File: src/rtl/ifetch_pkg.sv
// Shared types and constants for the instruction fetch stage.
// IFETCH_MISALIGN_EXC_EN adds a per-entry misalignment exception flag.
package ifetch_pkg;

  localparam int unsigned XLEN     = 32;
  localparam logic [31:0] INST_NOP = 32'h0000_0013;

  typedef struct packed {
    logic [XLEN-1:0] pc;
    logic [31:0]     inst;
`ifdef IFETCH_MISALIGN_EXC_EN
    logic            exc;
`endif
  } fq_entry_t;

endpackage

File: src/rtl/ifetch_fetch_fifo.sv
// Synchronous FIFO with push/pop/flush and occupancy count.
// Used for both the outstanding-address FIFO and the instruction queue.
module fetch_fifo #(
  parameter int unsigned W     = 32,
  parameter int unsigned DEPTH = 2
) (
  input  logic                       clk_i,
  input  logic                       rst_i,
  input  logic                       push_i,
  input  logic [W-1:0]               din_i,
  input  logic                       pop_i,
  input  logic                       flush_i,
  output logic [W-1:0]               dout_o,
  output logic [$clog2(DEPTH+1)-1:0] count_o
);

  localparam int unsigned PW = (DEPTH > 1) ? $clog2(DEPTH) : 1;
  localparam int unsigned CW = $clog2(DEPTH + 1);

  logic [W-1:0]  mem_q [DEPTH];
  logic [PW-1:0] wr_q, rd_q;
  logic [CW-1:0] cnt_q;
  logic          push_ok, pop_ok;

  // Explicit wrap keeps non-power-of-2 depths (e.g. MAX_OUT=3) correct.
  function automatic logic [PW-1:0] ptr_inc(input logic [PW-1:0] p);
    return (p == PW'(DEPTH - 1)) ? '0 : p + PW'(1);
  endfunction

  always_comb begin
    pop_ok  = pop_i && (cnt_q != '0);
    push_ok = push_i && ((cnt_q != CW'(DEPTH)) || pop_ok);
  end

  always_ff @(posedge clk_i or posedge rst_i) begin
    if (rst_i) begin
      wr_q  <= '0;
      rd_q  <= '0;
      cnt_q <= '0;
    end else if (flush_i) begin
      wr_q  <= '0;
      rd_q  <= '0;
      cnt_q <= '0;
    end else begin
      if (push_ok) wr_q <= ptr_inc(wr_q);
      if (pop_ok)  rd_q <= ptr_inc(rd_q);
      case ({push_ok, pop_ok})
        2'b10:   cnt_q <= cnt_q + CW'(1);
        2'b01:   cnt_q <= cnt_q - CW'(1);
        default: cnt_q <= cnt_q;
      endcase
    end
  end

  always_ff @(posedge clk_i) begin
    if (push_ok && !flush_i) mem_q[wr_q] <= din_i;
  end

  assign dout_o  = mem_q[rd_q];
  assign count_o = cnt_q;

endmodule

File: src/rtl/ifetch.sv
// Instruction fetch: credit-limited imem requests, response queue, redirect flush.
// IFETCH_MISALIGN_EXC_EN turns misaligned PCs into NOP entries flagged with id_exc.
module ifetch
  import ifetch_pkg::*;
#(
  parameter int unsigned DEPTH   = 2,
  parameter int unsigned MAX_OUT = 2
) (
  input  logic            clk,
  input  logic            rst,
  input  logic [XLEN-1:0] pc_cur,
  output logic            pc_jmp,
  output logic            pc_rel,
  output logic [XLEN-1:0] pc_nxt,
  input  logic            redir_vld,
  input  logic [XLEN-1:0] redir_tgt,
  output logic            imem_req_vld,
  input  logic            imem_req_rdy,
  output logic [XLEN-1:0] imem_req_addr,
  input  logic            imem_rsp_vld,
  input  logic [31:0]     imem_rsp_data,
  output logic            id_vld,
  input  logic            id_rdy,
  output logic [XLEN-1:0] id_pc,
  output logic [31:0]     id_inst
`ifdef IFETCH_MISALIGN_EXC_EN
  ,
  output logic            id_exc
`endif
);

  localparam int unsigned CW = $clog2(DEPTH + 1);
  localparam int unsigned AW = $clog2(MAX_OUT + 1);
  localparam int unsigned QW = $bits(fq_entry_t);

  logic [CW-1:0]   inflight_q, inflight_d, drop_q, drop_d, q_count;
  logic [AW-1:0]   a_count;
  logic [CW:0]     occ;
  logic            credit_ok, req_fire, rsp_ok, discard, q_push, q_pop;
  logic [XLEN-1:0] a_dout;
  logic [QW-1:0]   q_din_raw, q_dout_raw;
  fq_entry_t       q_din, q_dout;
`ifdef IFETCH_MISALIGN_EXC_EN
  logic            stall_q, stall_d, misalign, mis_push;
`endif

  always_comb begin
    occ       = {1'b0, inflight_q} + {1'b0, q_count};
    credit_ok = (occ < (CW+1)'(DEPTH)) && (inflight_q < CW'(MAX_OUT));
`ifdef IFETCH_MISALIGN_EXC_EN
    misalign     = (pc_cur[1:0] != 2'b00);
    // Only inject once older responses have landed so queue order stays program order.
    mis_push     = !rst && credit_ok && !redir_vld && !stall_q && misalign
                   && (inflight_q == '0);
    imem_req_vld = !rst && credit_ok && !redir_vld && !stall_q && !misalign;
`else
    imem_req_vld = !rst && credit_ok && !redir_vld;
`endif
    req_fire = imem_req_vld && imem_req_rdy;
    rsp_ok   = imem_rsp_vld && (inflight_q != '0);
    discard  = (drop_q != '0) || redir_vld;
    q_pop    = id_vld && id_rdy;

    q_push       = rsp_ok && !discard;
    q_din        = '0;
    q_din.pc     = a_dout;
    q_din.inst   = imem_rsp_data;
`ifdef IFETCH_MISALIGN_EXC_EN
    if (mis_push) begin
      q_push     = 1'b1;
      q_din.pc   = pc_cur;
      q_din.inst = INST_NOP;
      q_din.exc  = 1'b1;
    end
    stall_d = redir_vld ? 1'b0 : (stall_q || mis_push);
`endif
    q_din_raw = q_din;

    case ({req_fire, rsp_ok})
      2'b10:   inflight_d = inflight_q + CW'(1);
      2'b01:   inflight_d = inflight_q - CW'(1);
      default: inflight_d = inflight_q;
    endcase

    // Redirect overrides the per-response decrement: everything still out is stale.
    if (redir_vld)                     drop_d = inflight_d;
    else if (rsp_ok && drop_q != '0)   drop_d = drop_q - CW'(1);
    else                               drop_d = drop_q;

    if (rst) begin
      pc_jmp = 1'b1;
      pc_rel = 1'b1;
      pc_nxt = '0;
    end else if (redir_vld) begin
      pc_jmp = 1'b1;
      pc_rel = 1'b0;
      pc_nxt = redir_tgt;
    end else if (req_fire) begin
      pc_jmp = 1'b0;
      pc_rel = 1'b1;
      pc_nxt = '0;
    end else begin
      pc_jmp = 1'b1;
      pc_rel = 1'b1;
      pc_nxt = '0;
    end
  end

  always_ff @(posedge clk or posedge rst) begin
    if (rst) begin
      inflight_q <= '0;
      drop_q     <= '0;
`ifdef IFETCH_MISALIGN_EXC_EN
      stall_q    <= 1'b0;
`endif
    end else begin
      inflight_q <= inflight_d;
      drop_q     <= drop_d;
`ifdef IFETCH_MISALIGN_EXC_EN
      stall_q    <= stall_d;
`endif
    end
  end

  fetch_fifo #(.W(XLEN), .DEPTH(MAX_OUT)) u_addr_fifo (
    .clk_i   (clk),
    .rst_i   (rst),
    .push_i  (req_fire),
    .din_i   (pc_cur),
    .pop_i   (rsp_ok),
    .flush_i (1'b0),
    .dout_o  (a_dout),
    .count_o (a_count)
  );

  fetch_fifo #(.W(QW), .DEPTH(DEPTH)) u_inst_q (
    .clk_i   (clk),
    .rst_i   (rst),
    .push_i  (q_push),
    .din_i   (q_din_raw),
    .pop_i   (q_pop),
    .flush_i (redir_vld),
    .dout_o  (q_dout_raw),
    .count_o (q_count)
  );

  assign q_dout        = fq_entry_t'(q_dout_raw);
  assign imem_req_addr = pc_cur;
  assign id_vld        = (q_count != '0);
  assign id_pc         = q_dout.pc;
  assign id_inst       = q_dout.inst;
`ifdef IFETCH_MISALIGN_EXC_EN
  assign id_exc        = q_dout.exc;
`endif

  a_rsp_has_req: assert property (@(posedge clk) disable iff (rst)
    imem_rsp_vld |-> (inflight_q != '0));
  a_inflight_max: assert property (@(posedge clk) disable iff (rst)
    inflight_q <= CW'(MAX_OUT));
  a_addr_track: assert property (@(posedge clk) disable iff (rst)
    CW'(a_count) == inflight_q);

endmodule

File: config.mk
export PLATFORM = ihp-sg13g2
export DESIGN_NAME = ifetch
export DESIGN_NICKNAME = d
export VERILOG_FILES = /design/src/rtl/ifetch_pkg.sv /design/src/rtl/ifetch_fetch_fifo.sv /design/src/rtl/ifetch.sv
export SDC_FILE = /design/constraint.sdc
export NUM_CORES = 1
export LEC_CHECK = 0
export BUFFER_PORTS_ARGS = -buffer_cell sg13g2_buf_2
export CAP_MARGIN = 10
export CORE_MARGIN = 24
export CORE_UTILIZATION = 50
export CTS_CLUSTER_SIZE = 4
export DETAILED_ROUTE_END_ITERATION = 10
export GPL_TIMING_DRIVEN = 0
export HOLD_SLACK_MARGIN = 0.06
export PLACE_DENSITY = 0.78
export SLEW_MARGIN = 0
export SYNTH_ARGS = -nofsm -noshare
export SYNTH_HDL_FRONTEND = slang
export SYNTH_SLANG_ARGS = --single-unit
File: constraint.sdc
create_clock -name clk -period 2.06 [get_ports clk]
set_clock_uncertainty 0.1 [all_clocks]
set_input_delay 0.618 -clock clk [delete_from_list [all_inputs] [get_ports clk]]
set_output_delay 0.618 -clock clk [all_outputs]
set_load 0.01 [all_outputs]
## Yosys cells after proc, flatten, opt, wreduce, memory -nomap -nowiden

Memory sizes are Yosys's and may differ from the RTL's.
Index checks and enable logic that the tools add are counted.

| word-level totals | value |
|---|---|
| logic and storage cells | 85 |
| input port bits | 102 |
| memories | 2 |
| register bits after elaboration | 12 |
| memory bits (writable) | 192 |

| cells by class | value |
|---|---|
| equality and inequality tests | 8 |
| magnitude comparators | 2 |
| reduce and logical (&&, ||, !) cells | 28 |
| $add $sub $neg | 12 |
| muxes and demuxes | 25 |

Memories:

| name | words | width | rd ports | clocked after Yosys merged registers in | wr ports | line | text |
|---|---|---|---|---|---|---|---|
| u_inst_q.mem_q | 2 | 64 | 1 | 0 | 1 | ifetch_fetch_fifo.sv:20 | `logic [W-1:0] mem_q [DEPTH];` |
| u_addr_fifo.mem_q | 2 | 32 | 1 | 0 | 1 | ifetch_fetch_fifo.sv:20 |  |

Operators by type and width:

| kind | count |
|---|---|
| 32-bit two-way mux | 2 |
| 1-bit two-way mux | 17 |
| 2-bit nonzero test | 8 |
| 1-bit logical AND | 13 |
| 2-bit case mux with 2 select lines | 3 |
| 2-bit by 1-bit subtractor with 2-bit output, second input constant | 4 |
| 2-bit by 1-bit adder with 2-bit output, second input constant | 3 |
| 2-bit by 1-bit == test with 1-bit output, second input constant | 3 |
| 2-bit == test, second input constant | 3 |
| 2-bit two-way mux | 3 |
| 1-bit adder, second input constant | 4 |
| 2-bit inequality test, second input constant | 2 |
| 2-bit by 2-bit adder with 3-bit output | 1 |
| 1-bit logical NOT | 3 |
| 1-bit logical OR | 3 |
| 3-bit by 2-bit less-than comparator with 1-bit output, second input constant | 1 |
| 3-bit nonzero test | 1 |
| 2-bit less-than comparator, second input constant | 1 |

## Logic depth before layout (Yosys ltp)

Gate-level depths: netlist of run 1.

| logic depth | value |
|---|---|
| depth after elaboration | 9 |
| mapped depth | 8 |

## Modules after synthesis

A second synthesis of run 1 with hierarchy kept.

| second synthesis, totals | value |
|---|---|
| cell total of the unflattened synthesis | 680 |
| area total of the unflattened synthesis | 17274.8 um2 |

Modules (own cells, without submodules):

| module | instances | area each (um2) | cells each |
|---|---|---|---|
| fetch_fifo at u_inst_q | 1 | 10694.1 | 371 |
| fetch_fifo at u_addr_fifo | 1 | 5474.0 | 198 |
| ifetch | 1 | 1106.7 | 111 |

## Worst setup path after synthesis of run 1

Ideal clock, no wire load.

| timing | value |
|---|---|
| path type | in2out |
| start | input redir_vld |
| end | output pc_nxt[22] |
| stages on the path | 5 |
| path slack | 0.210 ns |
| buffers on the path | 3 |
| data arrival time | 1.132 ns |
| cell sequence | buf_8 nor2b_1 buf_1 buf_1 and2_1 |

| between the ends | value |
|---|---|
| longest elaborated chain between the ends | 2 |

RTL lines:

| element | line | text |
|---|---|---|
| start, declared | ifetch.sv:15 | `input logic redir_vld,` |
| 32-bit two-way mux | ifetch.sv:94 | `end else if (redir_vld) begin` |
| 32-bit two-way mux | ifetch.sv:90 | `if (rst) begin` |
| end, declared | ifetch.sv:14 | `output logic [XLEN-1:0] pc_nxt,` |

Every way passes these cells.

## Worst setup path in the final report of run 1

| timing | value |
|---|---|
| start | input redir_vld |
| end | output pc_nxt[28] |

Same word-level chain as after synthesis.

==> impl_metrics.env, run 1 <==
export IMPL_outcome="finished clean"
export IMPL_finalHoldViolations=0
export IMPL_drv_cap=0
export IMPL_drv_fanout=0
export IMPL_io_pins=234
export IMPL_die_h_microns=234.1
export IMPL_postCtsSetupRepairBufs=0
export IMPL_path_max_fanout=8
export IMPL_fin_cells=1200
export IMPL_detail_route_wl_per_cell_microns=29.16
export IMPL_cpMostUsedCell="buf_2"
export IMPL_pre_cts_ws_ps=-462.9
export IMPL_min_path_cells=1
export IMPL_cp_required_ps=1340
export IMPL_hp_start="u_addr_fifo.wr_q"
export IMPL_core_area_sq_um=33700
export IMPL_reg2reg_from="inflight_q[1]"
export IMPL_ys_types=30
export IMPL_synth_top_cells_by_area="dfrbpq_1 (58%), mux2_1 (30%), buf_8 (2.2%)"
export IMPL_drc=0
export IMPL_clkSlewWorstSetupHoldPaths_ps=20
export IMPL_die_w_microns=234.1
export IMPL_period_minus_slack_ps=2007
export IMPL_clockBufferDepth=3
export IMPL_fillerInstances=1376
export IMPL_path_cells="buf_8 -> nor2b_1 -> buf_2 -> buf_1 -> buf_2 -> and2_1 -> buf_2"
export IMPL_portBuffers=232
export IMPL_powerDensity_nw_per_um2=724.7
export IMPL_syn_area_per_cell_sq_um=25.69
export IMPL_setup_viol=0
export IMPL_grt_ovfl_total=0
export IMPL_ant_nets=0
export IMPL_worstSkewPairLatency_ps=320
export IMPL_core_rowCount=48
export IMPL_regArea_sq_um=9994
export IMPL_layout_setup_ws_ps=52.79
export IMPL_p_leak_nw=840.7
export IMPL_clock_sinks=204
export IMPL_drtIter0Drc=212
export IMPL_grt_pass1_wl_microns=51500
export IMPL_cpPeakStageDelay_ps=120
export IMPL_worst_pin_slew_ps=295.3
export IMPL_drv_slew=0
export IMPL_gp_congestion=0.6733
export IMPL_crit_slowest_cell="buf_2"
export IMPL_vias_per_cell=5.039
export IMPL_cts_tree="built"
export IMPL_worstPathBufferInverterCount=5
export IMPL_initial_core_util_pct=51.37
export IMPL_antenna_found_initial=0
export IMPL_multi_input_area_sq_um=6211
export IMPL_num_vias=6047
export IMPL_synth_area_leader_cell="dfrbpq_1"
export IMPL_critPathLaunch="redir_vld"
export IMPL_holdCritPathClass="reg2reg"
export IMPL_cts_made_buffers=60
export IMPL_yosysWarnings=1
export IMPL_grt_pass1_vias=6864
export IMPL_die_area_sq_um=54800
export IMPL_cp_start_kind="primary input"
export IMPL_grt_usage_pct=8.396
export IMPL_ys_ff_latch=204
export IMPL_grt_max_degree=9
export IMPL_tap_cells=0
export IMPL_cp_end_kind="output port"
export IMPL_cts_hold_buf=0
export IMPL_ir_drop_uv=8428
export IMPL_cpLargestDelayFamily="buffers and inverters"
export IMPL_htreeDepth=3
export IMPL_cts_root_buf="buf_8"
export IMPL_maxSlewHeadroom_pct=88.22
export IMPL_syn_inst=674
export IMPL_diodes=0
export IMPL_max_freq_mhz=498.2
export IMPL_firstDrtPassIters=4
export IMPL_worst_path_stages=7
export IMPL_synth_top_area_share_pct=57.72
export IMPL_wirelength_microns=34990
export IMPL_holdWs_ps=188.7
export IMPL_dp_hpwl_microns=27170
export IMPL_synthesis_area_sq_um=17310
export IMPL_fin_crit_sh_pct=97.44
export IMPL_place_inst=1135
export IMPL_yosysSeqAreaShare_pct=57.72
export IMPL_crit_type="in2out"
export IMPL_cp_arrival_ps=1290
export IMPL_rr_worst_depth=8
export IMPL_area_growth_pct=38.59
export IMPL_drive_gt1_share_pct=29.08
export IMPL_num_nets_final=1299
[path summary, 6_finish.rpt]
path / to / slack (ps)
max in group asynchronous: u_inst_q.count_o[0] / 1130
hold reg to reg: u_addr_fifo.wr_q / 190
hold / removal: u_addr_fifo.wr_q / 190
setup reg to reg: u_inst_q.mem_q[1][61] / 180
min in group asynchronous: u_inst_q.rd_q / 590
setup / recovery: pc_nxt[28] / 50
[placed cells by master, fill, tap and decap left out, types with 2 or more instances in the layout]
cell        n
tiehi     192
buf_8      32
xor2_1      2
inv_1       7
nand3b_1    2
a22oi_1     3
buf_1      65
nor3_1      3
nand2b_1    5
o21ai_1     5
buf_16     62
buf_2     244
nand2_1     5
dfrbpq_1  204
nand3_1     3
nor4_2      2
and4_1      2
mux2_1    289
and2_1     34
a21oi_1     8
xnor2_1     4
buf_4       7
or2_1       5
nor2b_1     4
nor2_1      5
[timing repair]
| item | 4_1_cts | 5_1_grt |
|---|---|---|
| pin swaps | 2 | 2 |
| resized for setup | 28 | 12 |
| setup endpoints to repair | 179 | 74 |
[Yosys cell counts, drive strengths merged]
cell type and n:
mux2 289, dfrbpq 204, buf 75, and2 34, a21oi 8, inv 8
nand2 5, nand2b 5, nor2 5, o21ai 5, or2 5, nor2b 4
nor3 4, xnor2 4, a22oi 3, nand3 3, nor4 3, and4 2
nand3b 2, xor2 2, a221oi 1, and3 1, or4 1, tiehi 1
[layer usage]
layer   track usage, %  part of all wire, %  routed length [microns]  up-vias
Metal2           19.66                   53                    18620     2649
Metal3           14.43                   46                    16240       30
Metal1               -                    -                        -     3368
Metal4               0                 0.37                      128        0
Metal5               0                    0                        0        -
[sequential cells by signal (all words and copies together), names as in the netlist]
register	flops
u_inst_q.count_o	2
u_addr_fifo.count_o	2
u_inst_q.wr_q	1
u_addr_fifo.wr_q	1
u_inst_q.rd_q	1
u_addr_fifo.rd_q	1
drop_q	2
u_addr_fifo.mem_q	64
u_inst_q.mem_q	128
inflight_q	2
[area by class of cell]
cell class	count	area share, %
sequential	204	41.65
multi-input combinational	386	25.88
clock buffer	65	11.47
timing repair buffer	270	10.44
tie	192	5.807
buffer	75	4.567
inverter	8	0.1890
[through the flow]
stage / TNS [ps] / utilization (%) / instance area (sq um) / total power [mW]
floorplan: 0 / - / 18700 / 10.47
global placement: 0 / 61.73 / 20810 / 11.53
detailed placement: -47170 / 62.55 / 21080 / 11.67
CTS: 0 / 71.05 / 23950 / 17.51
global route: -2.695 / 71.20 / 24000 / 18.06
finish: 0 / 71.20 / 24000 / 17.39
[power by group]
part	internal [mW]	switching, mW
clock	4.23	1.52
combinational	2.04	1.23
sequential	7.80	0.567
[cells by family (layout without fill, tap and decap cells)]
logic type | count (synthesis) | count (layout) | synth area share [%]
mux | 289 | 289 | 30.28
flops | 204 | 204 | 57.72
buf+inv | 83 | 418 | 6.371
simple gates | 74 | 74 | 4.129
compound gates | 17 | 17 | 0.9529
xor+xnor | 6 | 6 | 0.5030
other cells | 1 | 192 | 0.04192
No activity file was read; power rests on OpenSTA's default activity.
==> run 2, diff against run 1 <==
==> constraint.sdc (replaced) <==
create_clock -name clk -period 2 [get_ports clk]
set_clock_uncertainty 0.1 [all_clocks]
set_input_delay 0.6 -clock clk [delete_from_list [all_inputs] [get_ports clk]]
set_output_delay 0.6 -clock clk [all_outputs]
set_load 0.01 [all_outputs]
==> impl_metrics.env, run 2 (same netlist as run 1, synthesis figures left out) <==
export IMPL_period_minus_slack_ps=1955
export IMPL_vias_per_cell=5.042
export IMPL_hold_path_end="u_addr_fifo.wr_q"
export IMPL_drc=0
export IMPL_powerDensity_nw_per_um2=744.8
export IMPL_worstSkewPairLatency_ps=320
export IMPL_io_pins=234
export IMPL_detail_route_wl_per_cell_microns=29.14
export IMPL_drv_fanout=0
export IMPL_die_h_microns=234.1
export IMPL_cp_arrival_ps=1260
export IMPL_area_growth_pct=38.93
export IMPL_seqPwrFrac_pct=48.1
export IMPL_rr_worst_depth=8
export IMPL_firstDrtPassIters=4
export IMPL_rsz0062_at_grt="false"
export IMPL_cp_end_kind="output port"
export IMPL_antenna_found_initial=0
export IMPL_portBuffers=232
export IMPL_internal_power_mw=14.50
export IMPL_drv_slew=0
export IMPL_cts_made_buffers=60
export IMPL_maxSlewHeadroom_pct=88.57
export IMPL_drive_gt1_share_pct=30.06
export IMPL_utilization_pct=71.37
export IMPL_outcome="finished clean"
export IMPL_cts_tree="built"
export IMPL_worst_pin_slew_ps=286.6
export IMPL_wirelength_microns=35000
export IMPL_cts_root_buf="buf_8"
export IMPL_grt_ovfl_total=0
export IMPL_die_area_sq_um=54800
export IMPL_tap_cells=0
export IMPL_top_regs="u_inst_q.mem_q (128), u_addr_fifo.mem_q (64)"
export IMPL_grt_usage_pct=8.399
export IMPL_regMostFlops="u_inst_q.mem_q"
export IMPL_initial_core_util_pct=51.37
export IMPL_grt_max_degree=9
export IMPL_min_path_cells=1
export IMPL_comb_power_share_pct=18.8
export IMPL_design_area_sq_um=24060
export IMPL_path_max_fanout=8
export IMPL_dpl_cell_area_sq_um=21080
export IMPL_finalHoldViolations=0
export IMPL_layout_commonest_cell="mux2_1"
export IMPL_drv_cap=0
export IMPL_switching_share_pct=19.09
export IMPL_max_freq_mhz=511.5
export IMPL_cp_start_kind="primary input"
export IMPL_diodes=0
export IMPL_htreeDepth=3
export IMPL_core_rowCount=48
export IMPL_reg2reg_from="inflight_q[1]"
export IMPL_gp_congestion=0.6733
export IMPL_dp_hpwl_microns=27170
export IMPL_die_w_microns=234.1
export IMPL_mostFrequentLayoutCells="mux2_1 (289), buf_2 (252), dfrbpq_1 (203)"
export IMPL_ir_drop_uv=8664
export IMPL_r2r_end="u_inst_q.mem_q[1][10]"
export IMPL_cts_hold_buf=0
export IMPL_num_vias=6056
export IMPL_core_area_sq_um=33700
export IMPL_setup_viol=0
export IMPL_ff2ff_setup_slack_ps=140
export IMPL_crit_type="in2out"
export IMPL_holdCritPathClass="reg2reg"
export IMPL_largest_reg_flops=128
export IMPL_clockBufferDepth=3
export IMPL_hp_start="u_addr_fifo.wr_q"
export IMPL_num_nets_final=1300
export IMPL_ant_nets=0
export IMPL_tns_ps=0
export IMPL_fin_crit_sh_pct=97.76
export IMPL_fin_cells=1201
export IMPL_p_clk_share_pct=33.1
export IMPL_place_inst=1135
export IMPL_clkSlewWorstSetupHoldPaths_ps=20
export IMPL_grt_pass1_vias=6863
export IMPL_layout_setup_ws_ps=44.87
export IMPL_p_leak_nw=839.2
export IMPL_clock_sinks=204
export IMPL_p_sw_mw=3.420
export IMPL_pre_cts_ws_ps=-504.9
export IMPL_drtIter0Drc=220
export IMPL_fillerInstances=1373
export IMPL_grt_pass1_wl_microns=51520
export IMPL_cp_required_ps=1300
[run 2: layer usage]
metal / wire length (microns) / track usage (%) / part of all wire, %
Metal5: 5 / 0 / 0.014
Metal4: 133 / 0 / 0.38
Metal3: 16260 / 14.43 / 46
Metal2: 18600 / 19.68 / 53
[run 2: through the flow]
stage / power (mW) / hold slack, ps
2_1_floorplan: 10.78 / 168.0
3_5_place_dp: 12.02 / 182.3
3_3_place_gp: 11.88 / 178.1
6_report: 17.92 / 189.0
5_1_grt: 18.61 / 212.2
4_1_cts: 18.04 / 188.3
[run 2: worst max-delay path, cell delays in order]
cell	delay, ps
buf_2	70
nor4_2	160
and3_1	170
buf_8	80
buf_8	80
inv_4	30
buf_8	70
[run 2: power by group through the flow]
stage / Combinational (mW) / Sequential [mW] / Clock [mW]
6_report: 3.37 / 8.62 / 5.92
5_1_grt: 3.69 / 8.77 / 6.15
4_1_cts: 3.43 / 8.64 / 5.97
3_5_place_dp: 3.36 / 8.66 / 0
3_3_place_gp: 3.26 / 8.62 / 0
2_1_floorplan: 2.34 / 8.45 / 0
[run 2: how the worst max path moves through the flow]
stage                             start               endpoint  cells past startpoint
final                               rst                 pc_jmp                      7
after floorplan               redir_vld             pc_nxt[22]                      5
after global placement    u_inst_q.rd_q               id_pc[6]                      4
after global routing       imem_rsp_vld  u_inst_q.mem_q[1][10]                      9
after detailed placement   imem_rsp_vld  u_inst_q.mem_q[0][46]                      9
after CTS                 u_inst_q.rd_q              id_pc[14]                      4
[run 2: timing repair]
| action | 4_1_cts | 5_1_grt |
|---|---|---|
| hold endpoints to repair | 0 | 0 |
| endpoints found under the setup margin | 179 | 118 |
| pin swaps | 2 | 2 |
| gates resized for setup | 33 | 23 |
| setup buffers | 0 | 1 |
[run 2: layout make-up]
| cell class | count | area [sq um] | area share [%] |
|---|---|---|---|
| repair buffers | 271 | 2553 | 10.61 |
| inverters | 8 | 48.99 | 0.2037 |
| plain buffers | 75 | 1101 | 4.578 |
| flip-flops and latches | 204 | 9996 | 41.55 |
| clock buffers | 65 | 2752 | 11.44 |
| tie cells | 192 | 1393 | 5.793 |
| multi-input cells | 386 | 6211 | 25.82 |
